**src/rtl/pio_port_ctrl.sv**
```systemverilog
// One Z8420-style PIO port channel: control-word sequencer, mode 0/1/3 data path, handshake, interrupt source.
// Latency: control/data writes take effect on the next clock; pin edge -> RDY/INTI is 1 cycle (+2 with PIO_IN_SYNC_EN).
// Backpressure: none on the host bus. The peripheral is paced by RDY/STB_n. A full input register drops further strobes.
//
// Ports:
//   CLK, RESET          clock, synchronous active-high reset
//   WR_DATA, CTRL_WE    host write data, control-word write strobe
//   DATA_WE, DATA_RE    output-register write strobe, input-register read strobe
//   DO                  host read data (PO in mode 0, input register in mode 1, pin/PO merge in mode 3)
//   PI, PO, PDIR        pin inputs, output register, per-bit drive enable (1 = drive)
//   STB_n, RDY          peripheral handshake
//   INTI, INTEN, VECT   interrupt pulse, enable and vector to the daisy-chain stage
//   MODE                current port mode
//
// Build option: define PIO_IN_SYNC_EN to pass STB_n and PI through a 2-flop synchronizer
// when the pins are asynchronous to CLK. The default build samples them directly.

module pio_port_ctrl #(
    parameter logic [7:0] VEC_RESET  = 8'h00,
    parameter logic [1:0] MODE_RESET = 2'b01
) (
    input  logic       CLK,
    input  logic       RESET,
    input  logic [7:0] WR_DATA,
    input  logic       CTRL_WE,
    input  logic       DATA_WE,
    input  logic       DATA_RE,
    output logic [7:0] DO,
    input  logic [7:0] PI,
    output logic [7:0] PO,
    output logic [7:0] PDIR,
    input  logic       STB_n,
    output logic       RDY,
    output logic       INTI,
    output logic       INTEN,
    output logic [7:0] VECT,
    output logic [1:0] MODE
);

    typedef enum logic [1:0] {
        CW_IDLE    = 2'd0,
        CW_IOMASK  = 2'd1,
        CW_INTMASK = 2'd2
    } cw_state_t;

    cw_state_t  cw_state, cw_state_nxt;

    // Decoded control-word actions for the current cycle.
    logic       wr_vec, wr_mode, wr_icw, wr_ien, wr_iomask, wr_intmask;

    logic [7:0] iomask, intmask;
    logic       andor, hilo;
    logic       in_full;
    logic       stb_cap;     // current strobe captured data, so its release raises INTI
    logic [7:0] din;
    logic       stb_q;
    logic       match_q;

    logic [7:0] pi_in;
    logic       stb_in;

    // ------------------------------------------------------------------
    // Pin sampling
    // ------------------------------------------------------------------
`ifdef PIO_IN_SYNC_EN
    logic [7:0] pi_s1, pi_s2;
    logic       stb_s1, stb_s2;

    always_ff @(posedge CLK) begin
        if (RESET) begin
            pi_s1  <= 8'h00;
            pi_s2  <= 8'h00;
            stb_s1 <= 1'b1;
            stb_s2 <= 1'b1;
        end else begin
            pi_s1  <= PI;
            pi_s2  <= pi_s1;
            stb_s1 <= STB_n;
            stb_s2 <= stb_s1;
        end
    end

    assign pi_in  = pi_s2;
    assign stb_in = stb_s2;
`else
    assign pi_in  = PI;
    assign stb_in = STB_n;
`endif

    // ------------------------------------------------------------------
    // Mode decode and edge / match detection
    // ------------------------------------------------------------------
    logic       is_m0, is_m1, is_m3;
    logic       stb_fall, stb_rise, rd_block;
    logic [7:0] mon, act;
    logic       match;

    assign is_m0 = (MODE == 2'b00);
    assign is_m3 = (MODE == 2'b11);
    assign is_m1 = !is_m0 && !is_m3;   // 10 (bidirectional) runs as input

    assign stb_fall = stb_q & ~stb_in;
    assign stb_rise = ~stb_q & stb_in;

    // A read that coincides with a falling strobe wins. Holding stb_q presents
    // the same falling edge again next cycle, against the emptied register.
    assign rd_block = is_m1 & DATA_RE & stb_fall;

    assign mon = iomask & ~intmask;
    assign act = hilo ? pi_in : ~pi_in;

    always_comb begin
        match = 1'b0;
        if (andor) match = (&(act | ~mon)) & (|mon);
        else       match = |(act & mon);
    end

    // ------------------------------------------------------------------
    // Control-word sequencer
    // ------------------------------------------------------------------
    always_ff @(posedge CLK) begin
        if (RESET) cw_state <= CW_IDLE;
        else       cw_state <= cw_state_nxt;
    end

    always_comb begin
        cw_state_nxt = cw_state;
        wr_vec       = 1'b0;
        wr_mode      = 1'b0;
        wr_icw       = 1'b0;
        wr_ien       = 1'b0;
        wr_iomask    = 1'b0;
        wr_intmask   = 1'b0;
        if (CTRL_WE) begin
            case (cw_state)
                CW_IDLE: begin
                    if (!WR_DATA[0]) begin
                        wr_vec = 1'b1;
                    end else if (WR_DATA[3:0] == 4'b1111) begin
                        wr_mode = 1'b1;
                        if (WR_DATA[7:6] == 2'b11) cw_state_nxt = CW_IOMASK;
                    end else if (WR_DATA[3:0] == 4'b0111) begin
                        wr_icw = 1'b1;
                        if (WR_DATA[4]) cw_state_nxt = CW_INTMASK;
                    end else if (WR_DATA[3:0] == 4'b0011) begin
                        wr_ien = 1'b1;
                    end
                end
                CW_IOMASK: begin
                    wr_iomask    = 1'b1;
                    cw_state_nxt = CW_IDLE;
                end
                CW_INTMASK: begin
                    wr_intmask   = 1'b1;
                    cw_state_nxt = CW_IDLE;
                end
                default: cw_state_nxt = CW_IDLE;
            endcase
        end
    end

    // ------------------------------------------------------------------
    // Registers and data path
    // ------------------------------------------------------------------
    always_ff @(posedge CLK) begin
        if (RESET) begin
            MODE    <= MODE_RESET;
            VECT    <= VEC_RESET;
            INTEN   <= 1'b0;
            PO      <= 8'h00;
            RDY     <= 1'b0;
            INTI    <= 1'b0;
            din     <= 8'h00;
            iomask  <= 8'hFF;
            intmask <= 8'hFF;
            andor   <= 1'b0;
            hilo    <= 1'b0;
            in_full <= 1'b0;
            stb_cap <= 1'b0;
            stb_q   <= 1'b1;
            match_q <= 1'b0;
        end else begin
            INTI <= 1'b0;
            if (!rd_block) stb_q <= stb_in;

            if (DATA_WE) PO <= WR_DATA;

            if (is_m0) begin
                if (DATA_WE)  RDY  <= 1'b1;
                if (stb_fall) RDY  <= 1'b0;
                if (stb_rise) INTI <= 1'b1;
            end

            if (is_m1) begin
                if (DATA_RE) begin
                    in_full <= 1'b0;
                    RDY     <= 1'b1;
                end else if (stb_fall && !in_full) begin
                    din     <= pi_in;
                    in_full <= 1'b1;
                    RDY     <= 1'b0;
                    stb_cap <= 1'b1;
                end
                if (stb_rise) begin
                    INTI    <= stb_cap;
                    stb_cap <= 1'b0;
                end
            end

            // Pulse only on the 0->1 transition of the match condition.
            match_q <= is_m3 & match;
            if (is_m3 && match && !match_q) INTI <= 1'b1;

            if (wr_vec) VECT <= {WR_DATA[7:1], 1'b0};
            if (wr_icw) begin
                INTEN <= WR_DATA[7];
                andor <= WR_DATA[6];
                hilo  <= WR_DATA[5];
            end
            if (wr_ien)    INTEN  <= WR_DATA[7];
            if (wr_iomask) iomask <= WR_DATA;
            if (wr_intmask) begin
                intmask <= WR_DATA;
                match_q <= 1'b0;   // re-arm: an already-true match fires once
            end

            // A mode word overrides any same-cycle handshake update. Input
            // modes come up ready, others idle.
            if (wr_mode) begin
                MODE    <= WR_DATA[7:6];
                RDY     <= (WR_DATA[7:6] == 2'b01) || (WR_DATA[7:6] == 2'b10);
                in_full <= 1'b0;
                stb_cap <= 1'b0;
            end
        end
    end

    // ------------------------------------------------------------------
    // Outputs
    // ------------------------------------------------------------------
    always_comb begin
        PDIR = 8'h00;
        DO   = din;
        case (MODE)
            2'b00: begin
                PDIR = 8'hFF;
                DO   = PO;
            end
            2'b11: begin
                PDIR = ~iomask;
                DO   = (pi_in & iomask) | (PO & ~iomask);
            end
            default: begin
                PDIR = 8'h00;
                DO   = din;
            end
        endcase
    end

endmodule
```
**config.mk**
```make
export PLATFORM = asap7
export DESIGN_NAME = pio_port_ctrl
export DESIGN_NICKNAME = d
export VERILOG_FILES = /design/src/rtl/pio_port_ctrl.sv
export SDC_FILE = /design/constraint.sdc
export NUM_CORES = 1
export LEC_CHECK = 0
export ABC_AREA = 1
export BUFFER_PORTS_ARGS = -buffer_cell BUFx4_ASAP7_75t_R
export CAP_MARGIN = 20
export CORE_MARGIN = 1
export CORE_UTILIZATION = 61
export CORNER = TC
export DETAILED_ROUTE_END_ITERATION = 7
export GPL_TIMING_DRIVEN = 0
export PLACE_DENSITY_LB_ADDON = 0.12
export SLEW_MARGIN = 20
export SYNTH_ARGS = -nofsm -noshare
export SYNTH_HDL_FRONTEND = slang
export SYNTH_SLANG_ARGS = --single-unit
```
**constraint.sdc**
```tcl
# times in ps, capacitances in fF
create_clock -name CLK -period 625 [get_ports CLK]
set_input_delay 0 -clock CLK [delete_from_list [all_inputs] [get_ports CLK]]
set_output_delay 0 -clock CLK [all_outputs]
set_load 1 [all_outputs]
```
==> impl_metrics.yaml, run 1 <==
die:
  die_height_um: 10.3
  fp-row-count: 30
  initial_core_util_pct: 62.9
  die-area_um2: 106
  core_um2: 66.9
  ios: 59
  fp.dieW_um: 10.3
place:
  dpl.hpwl_um: 660
  dp.cells: 481
  gp_congestion: 0.562
  port_buffers: 56
yosys:
  synth_adder_area_share_pct: 0
  synth_xor_area_share_pct: 3.05
  yosysSeqAreaShare_pct: 36.0
  synth-compound-area-share_pct: 21.2
  avgSynthCellArea_um2: 0.115
  synth_simple_gate_area_share_pct: 29.2
  yosys_warnings: 1
  yosys_most_used_dff: "DFFHQNx1"
  synth-seq-cells: 52
  synth_nets: 387
  synth.distinct_cells: 29
  syn_inst: 365
  ys_async_sr_fraction_pct: 0
  synth.cell_area_um2: 42.1
  synth_comb_area_leader: "simple AND/OR/NAND/NOR gates"
routing:
  wl_m4_um: 83
  drc_errors: 0
  wl_m3_um: 434
  drt_iter0_drc: 80
  wl_um: 888
  drt_first_pass_iters: 4
  viasPerCell: 6.29
  vias: 3395
  drtAntennaViolNets: 0
  drt-m2-wl_um: 337
  wl_per_cell_um: 1.64
layout:
  antennaDiodeCount: 0
  nets: 501
  final_cells: 540
  layout_commonest_cell: "INVx1"
  final_cell_mix: "INVx1, BUFx2, BUFx4"
  drive_gt1_share_pct: 44.2
  area_growth_pct: 28.2
global_routing:
  grt_start_max_net_pins: 16
  grt_overflow: 0
  grt_pass1_wl_mm: 1.45
  grt.total_usage_pct: 10.3
  grt_pass1_vias: 3134
setup_path:
  regToRegEndpoint: "din[4]"
  cp-end-kind: "output pin"
  crit_top_cell: "BUFx2"
  critPathKind: "register to output pin"
  cp_slowest_stage_delay_ps: 71
  cpLargestDelayFamily: "buffers and inverters"
  critPathSlowestCell: "DFFHQNx1"
  r2r_slack_ps: 363
  critPathLaunchType: "register"
  cp_num_buf_inv: 3
  reg2reg_depth: 7
  cp_max_fo: 10
  arrival_ps: 311
  path_cells: "NOR2x1, BUFx2, BUFx2, AND3x1, AO221x1, BUFx4"
  worstPathRequired_ps: 625
  r2r_start: "MODE[1]"
sta:
  max_freq_mhz: 3220
  relSlewSlack_pct: 82.2
  finalMaxSlewViolations: 0
  tns_ps: 0
  finalHoldViolCount: 0
  fin_crit_ps: 311
  rsz0062_at_grt: "no"
  timing.final.crit_share_pct: 49.7
  hold_slack_ps: 1.86
  fin_skew_ps: 6.75
  setup_violations: 0
  max_slew.worst_pin.slew_ps: 57.1
cts:
  insertion_delay_ps: 60
  cts_setup_buffers: 0
  cts-root-buf: "BUFx2"
  clkSlewWorstSetupHoldPaths_ps: 46
  cts_tree: "built"
  cts.sink_count: 52
  clockBufferDepth: 2
  cts_buffers: 5
  htreeDepth: 2
worst_hold_path:
  hold_end: "MODE[0]"
  whs_path_depth: 4
  min_from: "WR_DATA[6]"
  hold_class: "input pin to register"
pwr:
  powerDensity_mw_per_mm2: 3770
  leakagePower_nw: 52.7
  ir_worst_vdd_mv: 1.22
run:
  max_cap_violations: 0
run_status:
  outcome: "finished, final reports clean"
[metal layers]
metal	share of wire (%)	vias up	GRT usage (%)
M5	3.7	0	3.08
M7	0	-	0
M4	9.3	44	3.18
M6	0	0	0
M3	49	208	21.0
M1	-	1391	-
M2	38	1752	22.9
[power breakdown]
part / internal, mW / switching (mW)
clock network: 0.0147 / 0.0318
registers: 0.104 / 0.00250
logic: 0.0282 / 0.0228
total: 0.147 / 0.0571
[Yosys cell counts (3+ instances only)]
library cell / number / area (µm²)
AND2x2: 22 / 1.92
OA21x2: 31 / 3.16
NAND2x1: 34 / 2.97
OAI21x1: 7 / 0.816
AOI21x1: 4 / 0.467
BUFx2: 14 / 1.02
DFFHQNx1: 52 / 15.2
AO21x1: 13 / 1.14
AND3x1: 13 / 1.14
AO221x1: 8 / 1.17
NOR2x1: 38 / 3.32
AND4x1: 3 / 0.306
XNOR2x2: 4 / 0.642
OR3x1: 16 / 1.40
XOR2x2: 4 / 0.642
INVx1: 72 / 3.15
OA211x2: 16 / 1.87
[kinds of logic after synthesis]
group,count (synthesis)
buffers and inverters,88
AO/OA/AOI/OAI,81
XOR/XNOR,8
AND/OR/NAND/NOR,135
flip-flops,52
other,1
[repair_timing]
action                                  in CTS  in global routing
endpoints found under the setup margin       0                  0
resized for setup                            0                  0
hold endpoints to repair                    49                  9
hold buffers                                42                  9
[worst reg2reg max path, stage delays in order, from the launching register on]
cell	delay [ps]
DFFHQNx1	71
NOR2x1	27
NOR2x2	27
AND3x2	40
AND2x4	22
BUFx6f	20
OA21x2	24
OA21x2	21
[area by class of cell]
cell class,count,area (µm²)
multi-input cells,224,22.5
flip-flops and latches,52,15.2
fillers,350,13.0
repair buffers,107,9.43
inverters,72,3.15
well taps,60,1.75
plain buffers,16,1.25
clock buffers,7,0.598
clock inverters,1,0.0729
tie cells,1,0.0437
[per-stage QoR]
step                      setup WS (ps)  utilization (%)  power, mW  instance area (µm²)
after global placement              374             74.1      0.156                 49.6
after floorplan                     388                -      0.141                 42.1
after CTS                           313             79.7      0.203                 53.3
final                               314             80.6      0.204                 54.0
after detailed placement            369             74.1      0.156                 49.6
after global routing                301             80.6      0.209                 54.0
[how the worst max path moves through the flow]
stage            start     end  cells after the start
2_1_floorplan  MODE[1]  din[0]                      7
3_3_place_gp   MODE[1]  din[2]                      7
3_5_place_dp   MODE[1]  din[4]                      7
4_1_cts        MODE[1]   DO[0]                      6
5_1_grt        MODE[1]   DO[6]                      6
6_report       MODE[1]   DO[0]                      6
[state kept, by name, indices dropped and copies added (netlist names), 2 cells and up]
| name | count |
|---|---|
| MODE | 2 |
| PO | 8 |
| VECT | 7 |
| cw_state | 2 |
| din | 8 |
| intmask | 8 |
| iomask | 8 |
Power figures use the tool's default switching activity.
==> run 2, diff against run 1 <==
Settings changed: CORE_UTILIZATION 61 to 51.
Clock period 625 ps to 255 ps, I/O delays scaled along.
==> run 2 against run 1 <==
Against the previous run: the run now ends with negative setup slack unresolved; register-to-register slack worse by 360 ps; first-iteration DRC count decreased by 3.8%; clock power rose to 3.2 times the previous value; combinational power rose to 2.6 times the previous value; die area is 16% higher; sequential share of layout area is 1.3 points lower; via count is 1.4% higher; clock-buffer cell count increased by 1; hold slack got worse by 1.6 ps; critical path depth is the same; wire length is 7.8% higher; final cell count is 3.7% higher; largest cell class unchanged.
==> impl_metrics.yaml, run 2 (same netlist as run 1, synthesis figures left out) <==
sta:
  max_freq_mhz: 3710
  setup_violations: 8
  fin_crit_ps: 269
  fin_skew_ps: 6.05
  relSlewSlack_pct: 82.6
  finalHoldViolCount: 0
  max_slew.worst_pin.slew_ps: 55.8
  rsz0062_at_grt: "yes"
  finalMaxSlewViolations: 0
  setup_slack_ps: -14.4
  timing.final.crit_share_pct: 106
global_routing:
  grt_pass1_wl_mm: 1.51
  grt_start_max_net_pins: 16
  grt_pass1_vias: 3296
  grt_util_m3_pct: 19.9
  grt_util_m2_pct: 20.7
  grt_overflow: 0
  gr-max-usage-layer: "M2"
  grt_util_m4_pct: 2.50
  grt.total_usage_pct: 9.49
layout:
  fin_util_pct: 70.4
  antennaDiodeCount: 0
  multiInputGateArea_um2: 22.6
  layout_commonest_cell: "INVx1"
  nets: 515
  area_growth_pct: 34.3
  drive_gt1_share_pct: 46.0
  seqCellArea_um2: 15.2
  num-fill-cells: 464
  final_cell_mix: "INVx1, BUFx2, DFFHQNx1"
cts:
  cts.sink_count: 52
  cts-root-buf: "BUFx2"
  cts_tree: "built"
  cts_buffers: 5
  insertion_delay_ps: 60
  clkSlewWorstSetupHoldPaths_ps: 49
  htreeDepth: 2
  clockBufferDepth: 2
die:
  core_um2: 80.4
  fp-row-count: 33
  initial_core_util_pct: 52.4
  die-area_um2: 123
  fp.dieW_um: 11.1
  die_height_um: 11.1
  ios: 59
place:
  port_buffers: 56
  dpl.hpwl_um: 681
  gp_congestion: 0.562
run:
  max_cap_violations: 0
setup_path:
  worstPathRequired_ps: 255
  critPathLaunchType: "register"
  regToRegEndpoint: "din[4]"
  crit_path_end: "DO[5]"
  critPathKind: "register to output pin"
  reg2reg_depth: 8
  cp_slowest_stage_delay_ps: 64
  cp-end-kind: "output pin"
  r2r_slack_ps: 1
  critPathSlowestCell: "DFFHQNx1"
  arrival_ps: 269
  r2r_start: "MODE[0]"
  cp_max_fo: 5
  path_cells: "BUFx3, AND2x4, BUFx6f, AO21x1, AO221x1, BUFx4f"
  crit_path_start: "MODE[0]"
routing:
  drtAntennaViolNets: 0
  wl_per_cell_um: 1.71
  drc_errors: 0
  wl_um: 957
  vias: 3441
  drt_first_pass_iters: 4
  viasPerCell: 6.14
  drt_iter0_drc: 77
pwr:
  p_sw_share_pct: 26.5
  p_clk_share_pct: 27.5
  p_int_mw: 0.397
  p_total_mw: 0.541
  powerDensity_mw_per_mm2: 9550
  switchingPower_mw: 0.143
  leakagePower_nw: 58.5
  power_frac_comb_pct: 24.4
  power_frac_seq_pct: 48.1
  ir_worst_vdd_mv: 4.00
worst_hold_path:
  whs_path_depth: 4
  hold_class: "input pin to register"
run_status:
  violations: "negative setup slack"
  outcome: "finished, violations left"
-- run 2: cell count changes in the layout (fill, tap and decap cells not counted), sizes merged --
cell / change
BUF: +15
INV: -1
-- run 2: per-stage QoR --
| step | hold slack [ps] | cells | cell area (µm²) | worst slack [ps] | TNS [ps] |
|---|---|---|---|---|---|
| after floorplan | 10.7 | 365 | 42.1 | 17.6 | 0 |
| after global placement | 37.6 | 487 | 49.7 | 1.60 | 0 |
| after detailed placement | 37.5 | 487 | 49.7 | 0.00933 | 0 |
| after CTS | 0.0220 | 552 | 55.7 | -13.4 | -98.0 |
| after global routing | 0.687 | 560 | 56.6 | -23.9 | -217 |
| final | 0.247 | 560 | 56.6 | -14.4 | -104 |
-- run 2: power by group through the flow --
stage	combinational, mW	clock [mW]	sequential, mW
final	0.132	0.149	0.260
after global routing	0.138	0.153	0.261
after CTS	0.128	0.148	0.260
after detailed placement	0.112	0	0.271
after global placement	0.111	0	0.271
after floorplan	0.0743	0	0.270
-- run 2: layout make-up --
| class | count | share of cell area, % |
|---|---|---|
| Sequential cell | 52 | 26.8 |
| Inverter | 72 | 5.62 |
| Buffer | 16 | 2.60 |
| Multi-Input combinational cell | 224 | 39.9 |
| Timing Repair Buffer | 121 | 19.8 |
| Clock buffer | 8 | 1.75 |
| Tie cell | 1 | 0.0773 |
| Tap cell | 66 | 3.40 |
-- run 2: what timing repair did --
| item | CTS | global route |
|---|---|---|
| pin swaps | 11 | 7 |
| setup endpoints to repair | 17 | 21 |
| gates resized for setup | 24 | 11 |
| setup buffers | 12 | 2 |
| gates cloned | 1 | 1 |
| hold endpoints to repair | 49 | 5 |
| hold buffers | 44 | 5 |
-- run 2: worst min path at each step --
| stage | from | to |
|---|---|---|
| after floorplan | WR_DATA[2] | PO[2] |
| after global placement | PI[6] | din[6] |
| after detailed placement | PI[1] | din[1] |
| after CTS | WR_DATA[6] | MODE[0] |
| after global routing | WR_DATA[4] | PO[4] |
| final | PI[2] | din[2] |
-- run 2: worst max-delay path, delay by kind of cell, from the launching register on --
kind	cells	cell delay, ps
buffers and inverters	3	65
and+or+nand+nor	1	24
DFF	1	64
AOI/OAI and AO/OA	2	58
-- run 2: layer usage --
layer  vias up  wire (µm)
M7           -          0
M2        1791        369
M3         183        474
M4          48         74
M1        1419          -
M5           0         39
M6           0          0
==> run 3, diff against run 2 <==
Settings changed: CORE_UTILIZATION 51 to 50.
Clock period 255 ps to 310 ps, I/O delays scaled along.
==> run 3 against run 2 <==
Against the previous run: the run now ends clean; sequential cell count unchanged; wire length decreased by 4.9%; sequential share of layout area increased by 1.1 points; via count decreased by 2.8%; global-route usage decreased by 0.23 points; critical endpoint is now DO[7]; largest cell class unchanged.
==> impl_metrics.yaml, run 3 (same netlist as run 1, synthesis figures left out) <==
global_routing:
  grt_pass1_vias: 3171
  grt_util_m2_pct: 21.2
  grt_util_m4_pct: 2.50
  grt_start_max_net_pins: 16
  grt_pass1_wl_mm: 1.49
  gr-max-usage-layer: "M2"
  grt_overflow: 0
  grt_util_m3_pct: 18.7
  grt.total_usage_pct: 9.26
run:
  max_cap_violations: 0
sta:
  rsz0062_at_grt: "no"
  finalMaxSlewViolations: 0
  max_slew.worst_pin.slew_ps: 60.0
  tns_ps: 0
  max_freq_mhz: 3360
  setup_slack_ps: 12.7
  timing.final.crit_share_pct: 95.9
  fin_skew_ps: 6.94
  setup_violations: 0
  fin_crit_ps: 297
  finalHoldViolCount: 0
  relSlewSlack_pct: 81.2
pwr:
  powerDensity_mw_per_mm2: 8050
  p_total_mw: 0.438
  leakagePower_nw: 53.4
  ir_worst_vdd_mv: 3.03
layout:
  layout_commonest_cell: "INVx1"
  area_growth_pct: 29.1
  nets: 499
  final_cell_mix: "INVx1, BUFx2, BUFx4"
  final_area_um2: 54.4
  drive_gt1_share_pct: 43.9
  antennaDiodeCount: 0
die:
  fp.dieW_um: 11.2
  die-area_um2: 125
  die_height_um: 11.2
  ios: 59
  fp-row-count: 33
  initial_core_util_pct: 51.8
  core_um2: 81.3
routing:
  drt-m2-wl_um: 357
  wl_m4_um: 75
  drc_errors: 0
  viasPerCell: 6.15
  wl_m3_um: 440
  drtAntennaViolNets: 0
  wl_um: 910
  vias: 3345
  drt_iter0_drc: 67
  drt_first_pass_iters: 4
  wl_per_cell_um: 1.67
cts:
  cts_buffers: 5
  clockBufferDepth: 2
  cts.sink_count: 52
  htreeDepth: 2
  cts-root-buf: "BUFx2"
  clkSlewWorstSetupHoldPaths_ps: 48
  cts_tree: "built"
  insertion_delay_ps: 59
place:
  port_buffers: 56
  pre_cts_ws_ps: 54.1
  gp_congestion: 0.551
  dpl.hpwl_um: 686
  post_dp_cell_area_um2: 49.7
setup_path:
  cp_slowest_stage_delay_ps: 65
  worstPathRequired_ps: 310
  critPathSlowestCell: "DFFHQNx1"
  cpLargestDelayFamily: "buffers and inverters"
  cp_max_fo: 10
  critPathKind: "register to output pin"
  path_cells: "NOR2x1, BUFx2, BUFx3, AND3x1, AO221x1, BUFx4"
  cp-end-kind: "output pin"
  cp_num_buf_inv: 3
  arrival_ps: 297
  critPathLaunchType: "register"
run_status:
  outcome: "finished, final reports clean"
worst_hold_path:
  hold_class: "input pin to register"
## run 3: through the flow
step | hold slack (ps) | util (%) | cells
4_1_cts | 0.987 | 66.5 | 540
6_report | 2.88 | 66.8 | 544
3_5_place_dp | 37.5 | 61.2 | 487
3_3_place_gp | 37.7 | 61.2 | 487
2_1_floorplan | 10.7 | - | 365
5_1_grt | 0.219 | 66.8 | 544
## run 3: per-layer routing
layer | up-vias | share of wire (%)
M1 | 1387 | -
M2 | 1745 | 39
M3 | 168 | 48
M4 | 45 | 8.2
M5 | 0 | 4.0
M6 | 0 | 0
M7 | - | 0
## run 3: where the power goes
| group | leakage [nW] | internal [mW] | switching (mW) |
|---|---|---|---|
| clock network | 1.26 | 0.0574 | 0.0639 |
| registers | 11.5 | 0.209 | 0.00495 |
| logic | 40.7 | 0.0564 | 0.0459 |
## run 3: worst paths after layout
| path | endpoint | slack (ps) | cells after the start | startpoint |
|---|---|---|---|---|
| setup / recovery | DO[7] | 13 | 6 | MODE[1] |
| hold / removal | PO[2] | 3 | 4 | WR_DATA[2] |
| setup reg to reg | din[6] | 26 | 9 | MODE[1] |
| hold reg to reg | INTI | 53 | 2 | match_q |
## run 3: what timing repair did
item	CTS	global route
endpoints found under the setup margin	8	8
gates resized for setup	0	1
hold buffers	43	4
pin swaps	0	0
hold endpoints to repair	48	4
setup buffers	2	0
cloned	0	0
## run 3: area by class of cell
class                           instances  area [µm²]
Timing Repair Buffer                  105        9.32
Tie cell                                1      0.0437
Fill cell                             466        27.0
Inverter                               72        3.15
Tap cell                               66        1.92
Sequential cell                        52        15.2
Buffer                                 16        1.27
Clock buffer                            8       0.991
Multi-Input combinational cell        224        22.5
## run 3: worst register-to-register path, stage by stage, from the launching register on
cell,delay [ps]
DFFHQNx1,65
BUFx3,25
AND2x4,22
NOR2x2,21
AND3x2,39
AND2x4,22
BUFx6f,19
OA21x2,24
OA21x2,21
BUFx2,17
